File: src/rtl/lc3_mem_arbiter.sv
// lc3_mem_arbiter: shares the single LC-3 memory port between the CPU datapath
// (MIO_EN, R.W, MAR, MDR) and one auxiliary requester. It serves one access at a
// time with fixed memory latency and generates the microsequencer Ready bit.
// Optional feature: define LC3_MEM_ARB_RR_EN for round-robin tie-breaking;
// left undefined, the CPU always wins a tie.
module lc3_mem_arbiter #(
  parameter int unsigned ADDR_W      = 16,
  parameter int unsigned DATA_W      = 16,
  parameter int unsigned MEM_LATENCY = 1   // 1..4
) (
  input  logic              i_CLK,
  input  logic              i_Reset,
  // CPU side
  input  logic              i_MIO_EN,
  input  logic              i_R_W,
  input  logic [ADDR_W-1:0] i_MAR,
  input  logic [DATA_W-1:0] i_MDR,
  output logic              o_Ready_Bit,
  output logic [DATA_W-1:0] o_CPU_RData,
  // Auxiliary requester
  input  logic              i_Aux_Req,
  input  logic              i_Aux_WE,
  input  logic [ADDR_W-1:0] i_Aux_Addr,
  input  logic [DATA_W-1:0] i_Aux_WData,
  output logic              o_Aux_Gnt,
  output logic              o_Aux_Valid,
  output logic [DATA_W-1:0] o_Aux_RData,
  // Memory side
  output logic              o_Mem_En,
  output logic              o_Mem_WE,
  output logic [ADDR_W-1:0] o_Mem_Addr,
  output logic [DATA_W-1:0] o_Mem_WData,
  input  logic [DATA_W-1:0] i_Mem_RData
);

  typedef enum logic [1:0] {StIdle, StIssue, StWait, StDone} state_e;

  localparam int unsigned    CntW    = 2;
  localparam logic [CntW-1:0] CntInit = CntW'(MEM_LATENCY - 1);

  state_e          state_q;
  logic [CntW-1:0] cnt_q;
  logic            mio_q;
  logic            cpu_pend_q, cpu_pend_d;
  logic            owner_aux_q;

  logic cpu_edge;
  logic cpu_req;
  logic aux_wins;
  logic cpu_take;

  // A pending edge is only honoured while MIO_EN is still asserted; a level held
  // after completion has mio_q = 1 and no pending flag, so it never re-issues.
  assign cpu_edge = i_MIO_EN & ~mio_q;
  assign cpu_req  = i_MIO_EN & (cpu_pend_q | ~mio_q);

`ifdef LC3_MEM_ARB_RR_EN
  logic last_aux_q;
  // On a tie, the port goes to whichever requester did not own the previous access.
  assign aux_wins = i_Aux_Req & (~cpu_req | ~last_aux_q);
`else
  assign aux_wins = i_Aux_Req & ~cpu_req;
`endif

  assign cpu_take = (state_q == StIdle) & cpu_req & ~aux_wins;

  // Remember an unserved MIO_EN edge until it is accepted or MIO_EN is withdrawn.
  always_comb begin
    cpu_pend_d = cpu_pend_q;
    if (!i_MIO_EN) begin
      cpu_pend_d = 1'b0;
    end else if (cpu_take) begin
      cpu_pend_d = 1'b0;
    end else if (cpu_edge) begin
      cpu_pend_d = 1'b1;
    end
  end

  // Access sequencer with registered outputs: IDLE -> ISSUE -> WAIT -> DONE -> IDLE.
  always_ff @(posedge i_CLK) begin
    if (i_Reset) begin
      state_q     <= StIdle;
      cnt_q       <= '0;
      mio_q       <= 1'b0;
      cpu_pend_q  <= 1'b0;
      owner_aux_q <= 1'b0;
`ifdef LC3_MEM_ARB_RR_EN
      last_aux_q  <= 1'b1;
`endif
      o_Ready_Bit <= 1'b0;
      o_Aux_Gnt   <= 1'b0;
      o_Aux_Valid <= 1'b0;
      o_Mem_En    <= 1'b0;
      o_Mem_WE    <= 1'b0;
      o_Mem_Addr  <= '0;
      o_Mem_WData <= '0;
      o_CPU_RData <= '0;
      o_Aux_RData <= '0;
    end else begin
      mio_q       <= i_MIO_EN;
      cpu_pend_q  <= cpu_pend_d;
      // Pulse outputs default low; the state that owns them raises them for one cycle.
      o_Ready_Bit <= 1'b0;
      o_Aux_Gnt   <= 1'b0;
      o_Aux_Valid <= 1'b0;
      o_Mem_En    <= 1'b0;
      unique case (state_q)
        StIdle: begin
          if (cpu_req || i_Aux_Req) begin
            owner_aux_q <= aux_wins;
            o_Mem_Addr  <= aux_wins ? i_Aux_Addr  : i_MAR;
            o_Mem_WData <= aux_wins ? i_Aux_WData : i_MDR;
            o_Mem_WE    <= aux_wins ? i_Aux_WE    : i_R_W;
            o_Mem_En    <= 1'b1;
            o_Aux_Gnt   <= aux_wins;
            state_q     <= StIssue;
          end
        end
        StIssue: begin
          cnt_q      <= CntInit;
`ifdef LC3_MEM_ARB_RR_EN
          last_aux_q <= owner_aux_q;
`endif
          state_q    <= StWait;
        end
        StWait: begin
          if (cnt_q == '0) begin
            if (!o_Mem_WE) begin
              if (owner_aux_q) begin
                o_Aux_RData <= i_Mem_RData;
              end else begin
                o_CPU_RData <= i_Mem_RData;
              end
            end
            o_Ready_Bit <= ~owner_aux_q;
            o_Aux_Valid <= owner_aux_q;
            state_q     <= StDone;
          end else begin
            cnt_q <= cnt_q - 1'b1;
          end
        end
        StDone: begin
          state_q <= StIdle;
        end
        default: begin
          state_q <= StIdle;
        end
      endcase
    end
  end

endmodule
File: config.mk
export PLATFORM = asap7
export DESIGN_NAME = lc3_mem_arbiter
export DESIGN_NICKNAME = d
export VERILOG_FILES = /design/src/rtl/lc3_mem_arbiter.sv
export SDC_FILE = /design/constraint.sdc
export NUM_CORES = 1
export LEC_CHECK = 0
export CORE_ASPECT_RATIO = 1.2
export CORE_UTILIZATION = 45
export CORNER = TC
export DETAILED_ROUTE_END_ITERATION = 12
export DONT_BUFFER_PORTS = 1
export PLACE_DENSITY = 0.64
export RECOVER_POWER = 50
export SYNTH_ARGS = -nofsm -noshare
export SYNTH_HDL_FRONTEND = slang
export SYNTH_SLANG_ARGS = --single-unit
File: constraint.sdc
# times in ps, capacitances in fF
create_clock -name i_CLK -period 496 [get_ports i_CLK]
set_input_delay 99.2 -clock i_CLK [delete_from_list [all_inputs] [get_ports i_CLK]]
set_output_delay 99.2 -clock i_CLK [all_outputs]
set_load 5 [all_outputs]
# --- Word-level counts from Yosys, hierarchy flattened ---
# Index checks and enable logic that the tools add are counted.
totals:
  mem_count: 0
  mem_bits_ro: 0
  latch_bits: 0
  input_bits: 86
  ramBits: 0
  out_inout_bits: 69
  elab_cells: 59
  regBits: 76
op_classes:
  n_eq_ne: 6
  n_bitwise: 16
  reduce_logical: 13
  add_sub_neg: 1
  n_div: 0
  mul: 0
  magnitude_cmp: 0
  n_shift: 0
  mux: 9
op_table:
  columns: ["op", "n"]
  rows:
  - ["$mux W16", 2]
  - ["$not A1 Y1", 10]
  - ["$reduce_or A3 Y1", 3]
  - ["$pmux W2 S4", 1]
  - ["$reduce_and A4 Y1", 2]
  - ["$mux W2", 3]
  - ["$reduce_and A2 Y1", 3]
  - ["$and A1 B1 Y1", 5]
  - ["$eq A2 B2 Y1 const B", 2]
  - ["$logic_not A2 Y1", 2]
  - ["$ne A2 B2 Y1 const B", 2]
  - ["$pmux W2 S2", 1]
  - ["$eq A2 B1 Y1 const B", 1]
  - ["$mux W1", 2]
  - ["$ne A2 B1 Y1 const B", 1]
  - ["$reduce_bool A2 Y1", 1]
  - ["$reduce_or A2 Y1", 1]
  - ["$sub A2 B1 Y2 const B", 1]
  - ["$logic_or A1 B1 Y1", 1]
  - ["$or A1 B1 Y1", 1]

# --- Depth between registers and ports, before layout ---
# Gate-level depths: netlist of the first run.
logic_depth:
  word_depth: 8
  ltp_mapped: 6
  mapped_depth_nobuf: 4

# --- Worst setup path after synthesis of the first run ---
# No wires, ideal clock.
synth_timing:
  path_type: "input to register"
  start: "input port i_MIO_EN"
  end: "register o_Mem_Addr[0]"
  setup_ps: 19.9
  t_arrival_ps: 241.6
  path_stages: 5
  slack_ps: 234.6
  required_ps: 476.1
  n_path_buf: 2
  path_cell_list: "OA21x2 > BUFx3 > OAI21x1 > BUFx4f > OA31x2"
synth_via:
  elab_chain_len: 4
  elab_cells_between_ends: 6
  classes_between: "mux: 1; bitwise: 3; reduce/logical: 2"
synth_rtl:
  columns: ["item", "line_no", "text"]
  rows:
  - ["from (decl)", "14", "input logic i_MIO_EN,"]
  - ["$and A1 B1 Y1 (*)", "55", "assign cpu_req = i_MIO_EN & (cpu_pend_q | ~mio_q);"]
  - ["$not A1 Y1", "62", "assign aux_wins = i_Aux_Req & ~cpu_req;"]
  - ["$and A1 B1 Y1", "62", null]
  - ["$mux W16", "111", "o_Mem_Addr <= aux_wins ? i_Aux_Addr : i_MAR;"]
  - ["to (signal assigned)", "111", null]
  - ["to (decl)", "31", "output logic [ADDR_W-1:0] o_Mem_Addr,"]
# Every way passes the cells marked *; elsewhere a longest branch is shown, timed or not.
# A chain may end at the register's enable or synchronous reset.

==> results of run 1 <==
[cells by family after synthesis]
family / count (synthesis) / synth area share (%)
flip-flops: 76 / 40.2
buffers and inverters: 112 / 11.5
AO/OA/AOI/OAI: 142 / 34.6
AND/OR/NAND/NOR: 84 / 13.6
[per-stage QoR]
stage / power (W) / worst slack (ps) / std cells / instance area, µm² / utilization [%]
floorplan: 0.000325 / 235 / 414 / 55.1 / -
finish: 0.000449 / 158 / 486 / 56.8 / 47.6
detailed placement: 0.000326 / 185 / 470 / 54.9 / 46.0
global route: 0.000462 / 149 / 486 / 56.8 / 47.6
CTS: 0.000452 / 206 / 486 / 56.8 / 47.6
global placement: 0.000326 / 185 / 470 / 54.9 / 46.0
[cells in the final DEF (no fill, tap or decap)]
cell type / instances
AND2x2: 5
OR5x2: 1
AOI221x1: 1
NOR2x1: 2
AND3x1: 34
BUFx24: 1
OR2x2: 1
OA21x2: 70
OR4x2: 2
INVx3: 2
AO21x1: 1
AND4x1: 2
BUFx4: 9
NAND2x1: 34
OR4x1: 1
DFFHQNx1: 76
OR3x1: 2
BUFx2: 2
BUFx3: 1
OAI21x1: 2
OA31x2: 34
INVx1: 78
OA211x2: 34
BUFx4f: 3
[worst min path at each step]
stage | endpoint | slack [ps] | cells after the start
floorplan | owner_aux_q$_SDFFE_PP0P_ | 62 | 1
global placement | owner_aux_q$_SDFFE_PP0P_ | 65 | 1
detailed placement | owner_aux_q$_SDFFE_PP0P_ | 66 | 1
CTS | cnt_q[0]$_SDFFE_PP0P_ | 25 | 1
global route | cnt_q[0]$_SDFFE_PP0P_ | 25 | 1
finish | cnt_q[0]$_SDFFE_PP0P_ | 28 | 1
[synthesized netlist by cell type]
cell      count  share of area, %
AND4x1        2              0.37
OR5x2         1              0.24
AND2x2        5              0.79
NAND2x1      34               5.4
OAI21x1       2              0.42
BUFx3         3              0.48
OR3x1         2              0.32
AO21x1        1              0.16
NOR2x1        2              0.32
OA21x2       70                13
BUFx4f        3              0.64
OR4x2         2              0.42
OA31x2       34                13
OR4x1         1              0.19
OR2x2         1              0.16
DFFHQNx1     76                40
AND3x1       34               5.4
AOI221x1      1              0.37
BUFx6f        4               1.1
BUFx2        24               3.2
INVx1        78               6.2
OA211x2      34               7.2
[layout make-up]
cell class                      instances  area [µm²]
Fill cell                             585        62.5
Multi-Input combinational cell        226        26.6
Sequential cell                        76        22.2
Inverter                               78        3.41
Tap cell                               88        2.57
Clock buffer                           14        1.78
Timing Repair Buffer                    2       0.160
Clock inverter                          2       0.146
[routing by layer]
layer | up-vias | global-route usage (%) | wire, µm
M1 | 1352 | - | -
M2 | 1813 | 15.8 | 406
M3 | 263 | 13.6 | 452
M4 | 75 | 5.36 | 168
M5 | 0 | 3.68 | 76
M6 | 0 | 0 | 0
M7 | - | 0 | 0
[worst max-delay path, cell delays in order]
cell and delay (ps):
INVx1 177, OA21x2 61, OA31x2 29
[report_power, final]
group          internal (W)  total (W)  switching (W)
Combinational     0.0000423   0.000107      0.0000647
Clock             0.0000672   0.000130      0.0000627
Sequential         0.000204   0.000212     0.00000756
Total              0.000314   0.000449       0.000135
[registers in the layout, summed over array words and instances (netlist names)]
name,count
cnt_q,2
cpu_pend_q,1
mio_q,1
o_Aux_Gnt,1
o_Aux_RData,16
o_Aux_Valid,1
o_CPU_RData,16
o_Mem_Addr,16
o_Mem_En,1
o_Mem_WData,16
o_Mem_WE,1
o_Ready_Bit,1
owner_aux_q,1
state_q,2
==> run_results.csv, run 1 <==
group,metric,value,unit
grt,track_usage,7.73,%
synthesis,ys_ff_latch,76,
pwr,powerDensity,7900,nW/µm²
pwr,p_leak,45.9,nW
flow_run,max-cap-violations,1,
setup_path,r2r-start,"state_q[1]$_SDFFE_PP0P_",
clock_network,post_cts_resized,0,
clock_network,clock_path_buffers,2,
synthesis,synthCells,414,
floorplan,row_count,44,
hold_path,min_from,"i_Reset",
drt,drt_first_pass_iters,4,
floorplan,fp.coreArea,119,µm²
cells_and_area,drive_above_1_share,41.5,%
drt,final_antenna_net_count,0,
synthesis,ys_types,22,
timing,timing.fmax,2960,MHz
drt,vias,3503,
timing,setup_tns,0,ps
timing,period_needed,338,ps
pwr,ir_drop,0.00225,V
grt,grt_pass1_vias,3411,
hold_path,hold_path_class,"input port to register",
timing,rsz0062_at_grt,"false",
timing,setup_viol,0,
timing,slew_headroom,-37.1,%
clock_network,cts_tree,"built",
clock_network,numCtsBuffers,9,
outcome,violations,"capacitance limit, slew limit",
timing,fin_skew,4.07,ps
grt,grt_max_degree,72,
setup_path,critPathLaunch,"i_Reset",
setup_path,worstSetupStartpointType,"input port",
drt,routedWlPerCell,2.27,µm
setup_path,r2r-end,"o_Mem_Addr[12]$_SDFFE_PP0P_",
floorplan,ios,155,
floorplan,fp.dieW,12.1,µm
setup_path,end_kind,"register",
clock_network,holdBufCountCts,0,
floorplan,start_util,46.2,%
synthesis,syn-num-nets,500,
timing,holdWs,28.3,ps
placed_design,gp_congestion,0.538,
floorplan,die_h,14.1,µm
setup_path,cp.arrival,386,ps
grt,grt_pass1_wl,1.68,mm
setup_path,reg2reg_slack,204,ps
timing,finalHoldViolations,0,
synthesis,syn-cell-area,55.1,µm²
clock_network,clock-sinks,76,
clock_network,cts_setup_buffers,0,
drt,drtIter0Drc,43,
timing,tightest_slew,439,ps
clock_network,htreeDepth,3,
timing,drv_slew,72,
clock_network,clockRootBuffer,"BUFx4",
synthesis,yosys_warnings,1,
cells_and_area,fin_nets,479,
drt,drc,0,
placed_design,numPortBuffers,0,
setup_path,path_class,"input port to register",
timing,finalCritPeriodShare,68.1,%
clock_network,clk_pin_slew_worst_paths,24,ps
grt,grt_overflow,0,
setup_path,cp.required,545,ps
drt,drt_wl_total,1.10,mm
setup_path,cp-endpoint,"o_Mem_WData[3]$_SDFFE_PP0P_",
synthesis,seq_area_frac_synth,40.2,%
setup_path,rr_worst_depth,4,
drt,via_per_inst,7.21,
placed_design,hpwl,750,µm
floorplan,dieArea,171,µm²
setup_path,critPathMaxFanout,71,
outcome,status,"finished, violations left",
clock_network,clock_latency,62,ps
cells_and_area,syn_to_final_growth,3.10,%
synthesis,avgSynthCellArea,0.133,µm²
cells_and_area,antenna_cells,0,
No activity file was read; power rests on OpenSTA's default activity.
==> inputs of run 2 (changes only) <==
Clock period 496 ps to 315 ps, I/O delays scaled along.
==> run 2 against run 1 <==
  * The flow now finishes without violations
  * Via count grew 0.34%
  * Routed wire length shrank 1.5%
  * Critical endpoint is now o_CPU_RData[13]$_SDFFE_PP0P_
  * Clock-buffer cell count is the same
  * Sequential cell count is the same
  * Largest power group unchanged
==> run_results.csv, run 2 (synthesis gave the netlist of run 1 again) <==
group,metric,value,unit
clock_network,htreeDepth,3,
clock_network,clock_path_buffers,2,
setup_path,cp.required,365,ps
timing,timing.fmax,3550,MHz
setup_path,worstSetupStartpointType,"register",
floorplan,start_util,46.2,%
cells_and_area,antenna_cells,0,
placed_design,gp_congestion,0.545,
setup_path,critPathLaunch,"state_q[0]$_SDFFE_PP0P_",
floorplan,die_h,14.1,µm
setup_path,critPathMaxFanout,32,
outcome,status,"completed",
floorplan,fp.dieW,12.1,µm
floorplan,ios,155,
drt,routedWlPerCell,2.18,µm
timing,setup_tns,0,ps
timing,period_needed,281,ps
cells_and_area,mostFrequentLayoutCells,"INVx1 (77), DFFHQNx1 (76), OA21x2 (70)",
drt,via_per_inst,7.06,
timing,finalWorstSetupSlack,33.7,ps
grt,grt_max_degree,43,
grt,grt_pass1_vias,3406,
pwr,powerDensity,12000,nW/µm²
pwr,p_total,0.000691,W
grt,grt_pass1_wl,1.67,mm
setup_path,cp.arrival,332,ps
floorplan,dieArea,171,µm²
clock_network,post_cts_resized,0,
timing,fin_skew,3.68,ps
clock_network,cts_tree,"built",
pwr,p_leak,47.2,nW
placed_design,dpl.cell_count,478,
drt,drt_wl_total,1.09,mm
clock_network,clockRootBuffer,"BUFx4",
timing,rsz0062_at_grt,"false",
setup_path,path_class,"register to register",
hold_path,hold_path_class,"input port to register",
cells_and_area,final_common_cell,"INVx1",
timing,finalHoldViolations,0,
drt,drt_first_pass_iters,4,
cells_and_area,syn_to_final_growth,4.95,%
hold_path,min_from,"i_Reset",
placed_design,numPortBuffers,0,
timing,setup_viol,0,
clock_network,numCtsBuffers,9,
timing,slew_headroom,54.8,%
setup_path,r2r-start,"state_q[0]$_SDFFE_PP0P_",
cells_and_area,drive_above_1_share,43.4,%
setup_path,reg2reg_slack,34,ps
clock_network,cts_setup_buffers,0,
flow_run,max-cap-violations,0,
timing,finalCritPeriodShare,89.3,%
floorplan,row_count,44,
grt,track_usage,7.65,%
floorplan,fp.coreArea,119,µm²
placed_design,hpwl,780,µm
drt,vias,3515,
drt,final_antenna_net_count,0,
clock_network,clock_latency,62,ps
clock_network,clock-sinks,76,
setup_path,end_kind,"register",
pwr,ir_drop,0.00416,V
cells_and_area,layout.cells.non_filler,498,
placed_design,place_ws,33.6,ps
drt,drc,0,
grt,grt_overflow,0,
clock_network,clk_pin_slew_worst_paths,23,ps
timing,drv_slew,0,
cells_and_area,fin_nets,491,
drt,drtIter0Drc,55,
timing,tightest_slew,145,ps
-- run 2: report_power, final --
group          switching, W  internal [W]
Sequential        0.0000117      0.000322
Combinational      0.000103     0.0000692
Clock             0.0000970     0.0000882
-- run 2: worst paths after layout --
check	to	cells past startpoint
worst max register to register	o_CPU_RData[13]$_SDFFE_PP0P_	4
worst min register to register	o_Ready_Bit$_SDFF_PP0_	1
worst min-delay path	o_Aux_Valid$_SDFF_PP0_	2
worst max-delay path	o_CPU_RData[13]$_SDFFE_PP0P_	4
-- run 2: per-layer routing --
layer / vias up / GRT usage [%] / wire (µm)
M3: 267 / 13.2 / 439
M4: 73 / 5.66 / 172
M6: 0 / 0 / 0
M2: 1799 / 15.1 / 390
M5: 0 / 4.11 / 84
M7: - / 0 / 0
M1: 1376 / - / -
-- run 2: repair_timing --
item | CTS | global route
hold buffers | 2 | 2
setup endpoints to repair | 0 | 0
hold endpoints to repair | 3 | 2
-- run 2: stage by stage --
| stage | area (µm²) | hold WS, ps | utilization, % |
|---|---|---|---|
| 3_5_place_dp | 55.8 | 61.4 | 46.8 |
| 5_1_grt | 57.8 | 5.35 | 48.4 |
| 4_1_cts | 57.7 | 0.993 | 48.4 |
| 3_3_place_gp | 55.8 | 61.3 | 46.8 |
| 2_1_floorplan | 55.1 | 60.2 | - |
| 6_report | 57.8 | 10.1 | 48.4 |
-- run 2: worst max-delay path: stages (launching register included) --
cell and delay, ps:
DFFHQNx1 74, NAND2x1 29, OR4x2 100, NAND2x1 29
OA211x2 31
-- run 2: layout make-up --
| cell class | count | area [µm²] |
|---|---|---|
| tap | 88 | 2.57 |
| timing repair buffer | 14 | 1.37 |
| multi-input combinational | 226 | 26.6 |
| clock inverter | 2 | 0.175 |
| fill | 604 | 61.5 |
| inverter | 78 | 3.43 |
| sequential | 76 | 22.2 |
| clock buffer | 14 | 1.55 |
==> inputs of run 3 (changes only) <==
Settings changed: CORE_UTILIZATION 45 to 60, PLACE_DENSITY 0.64 to 0.8, RECOVER_POWER 50 to 25.
==> run 3 against run 2 <==
  * Core utilization rose by 17 points
  * Global-route usage is 1.9 points higher
  * Combinational power grew 2%
  * First-iteration DRC count increased by 82%
  * Routed wire length down 1.3%
  * Sequential share of layout area decreased by 0.18 points
  * Via count is 2.8% higher
==> run_results.csv, run 3 (synthesis gave the netlist of run 1 again) <==
group,metric,value,unit
setup_path,end_kind,"register",
clock_network,clk_pin_slew_worst_paths,37,ps
timing,timing.fmax,3500,MHz
clock_network,clock-sinks,76,
clock_network,post_cts_resized,0,
cells_and_area,fin_nets,499,
timing,setup_viol,0,
floorplan,dieArea,134,µm²
floorplan,ios,155,
floorplan,die_h,12.5,µm
setup_path,path_class,"register to register",
clock_network,cts_setup_buffers,0,
pwr,ir_drop,0.00348,V
timing,drv_slew,0,
floorplan,start_util,61.8,%
outcome,status,"completed",
floorplan,fp.coreArea,89.2,µm²
clock_network,clock_latency,65,ps
placed_design,numPortBuffers,0,
timing,rsz0062_at_grt,"false",
timing,finalCritPeriodShare,90.7,%
cells_and_area,postLayoutCellArea,58.1,µm²
cells_and_area,mostFrequentLayoutCells,"INVx1 (78), DFFHQNx1 (76), OA21x2 (70)",
drt,drc,0,
timing,finalHoldViolations,0,
timing,period_needed,286,ps
clock_network,numCtsBuffers,9,
drt,drtIter0Drc,100,
clock_network,htreeDepth,3,
timing,fin_skew,5.95,ps
pwr,p_leak,47.7,nW
grt,track_usage,9.58,%
grt,grt_max_degree,45,
clock_network,holdBufCountCts,3,
cells_and_area,antenna_cells,0,
cells_and_area,final_common_cell,"INVx1",
floorplan,fp.dieW,10.7,µm
placed_design,hpwl,758,µm
drt,routedWlPerCell,2.17,µm
timing,slew_headroom,1.26,%
setup_path,cp.arrival,337,ps
grt,grt_overflow,0,
pwr,powerDensity,12000,nW/µm²
clock_network,cts_tree,"built",
pwr,p_total,0.000696,W
timing,tightest_slew,316,ps
timing,holdWs,8.00,ps
drt,drt_wl_total,1.07,mm
setup_path,worstSetupStartpointType,"register",
cells_and_area,drive_above_1_share,44.3,%
flow_run,max-cap-violations,0,
cells_and_area,syn_to_final_growth,5.45,%
cells_and_area,fillers,442,
drt,via_per_inst,7.32,
timing,setup_tns,0,ps
clock_network,clock_path_buffers,2,
clock_network,clockRootBuffer,"BUFx2",
setup_path,critPathMaxFanout,32,
drt,drt_first_pass_iters,4,
grt,grt_pass1_wl,1.62,mm
drt,vias,3615,
setup_path,cp.required,366,ps
hold_path,hold_path_class,"input port to register",
placed_design,place_area,55.4,µm²
drt,final_antenna_net_count,0,
floorplan,row_count,38,
placed_design,gp_congestion,0.535,
grt,grt_pass1_vias,3446,
run 3: cell types whose count changed in the layout (fill, tap and decap cells not counted):
cell	before	now
BUFx2	7	24
INVx1	77	78
BUFx4f	3	1
BUFx24	0	1
BUFx6f	4	5
BUFx4	9	0
BUFx3	4	2
INVx2	1	0
INVx3	1	3
run 3: cell type report:
type / instances / area [µm²] / share of cell area (%)
flip-flops and latches: 76 / 22.2 / 38.2
repair buffers: 22 / 2.00 / 3.44
clock inverters: 4 / 0.321 / 0.552
inverters: 78 / 3.41 / 5.87
well taps: 76 / 2.22 / 3.82
clock buffers: 12 / 1.41 / 2.43
multi-input cells: 226 / 26.6 / 45.7
run 3: path summary, 6_finish.rpt:
kind,startpoint,cells past startpoint,to,slack (ps)
hold reg to reg,owner_aux_q$_SDFFE_PP0P_,1,o_Ready_Bit$_SDFF_PP0_,65
setup reg to reg,state_q[0]$_SDFFE_PP0P_,4,o_CPU_RData[7]$_SDFFE_PP0P_,29
setup / recovery,state_q[0]$_SDFFE_PP0P_,4,o_CPU_RData[7]$_SDFFE_PP0P_,29
hold / removal,i_Mem_RData[5],1,o_CPU_RData[5]$_SDFFE_PP0P_,8
run 3: power breakdown:
part	switching (W)	leakage, nW	total (W)	internal (W)
clock network	0.000102	2.13	0.000187	0.0000849
logic	0.000104	28.6	0.000176	0.0000718
registers	0.0000119	17.0	0.000333	0.000321
run 3: stage by stage:
stage | instances | util (%) | worst slack, ps
3_5_place_dp | 464 | 62.1 | 36.1
3_3_place_gp | 464 | 62.1 | 43.0
6_report | 494 | 65.1 | 29.3
2_1_floorplan | 414 | - | 72.4
5_1_grt | 494 | 65.1 | 19.3
4_1_cts | 483 | 64.3 | 32.5
run 3: metal layers:
layer  track usage [%]  wire length [µm]  part of all wire [%]
M6                   0                 0                     0
M3                17.6               476                    44
M2                18.3               348                    32
M5                6.09                96                   8.9
M7                   0                 0                     0
M4                5.65               151                    14
run 3: critical path, stage by stage, from the launching register on:
cell,delay [ps]
DFFHQNx1,77
NAND2x1,28
OR4x2,100
NAND2x1,27
OA211x2,30
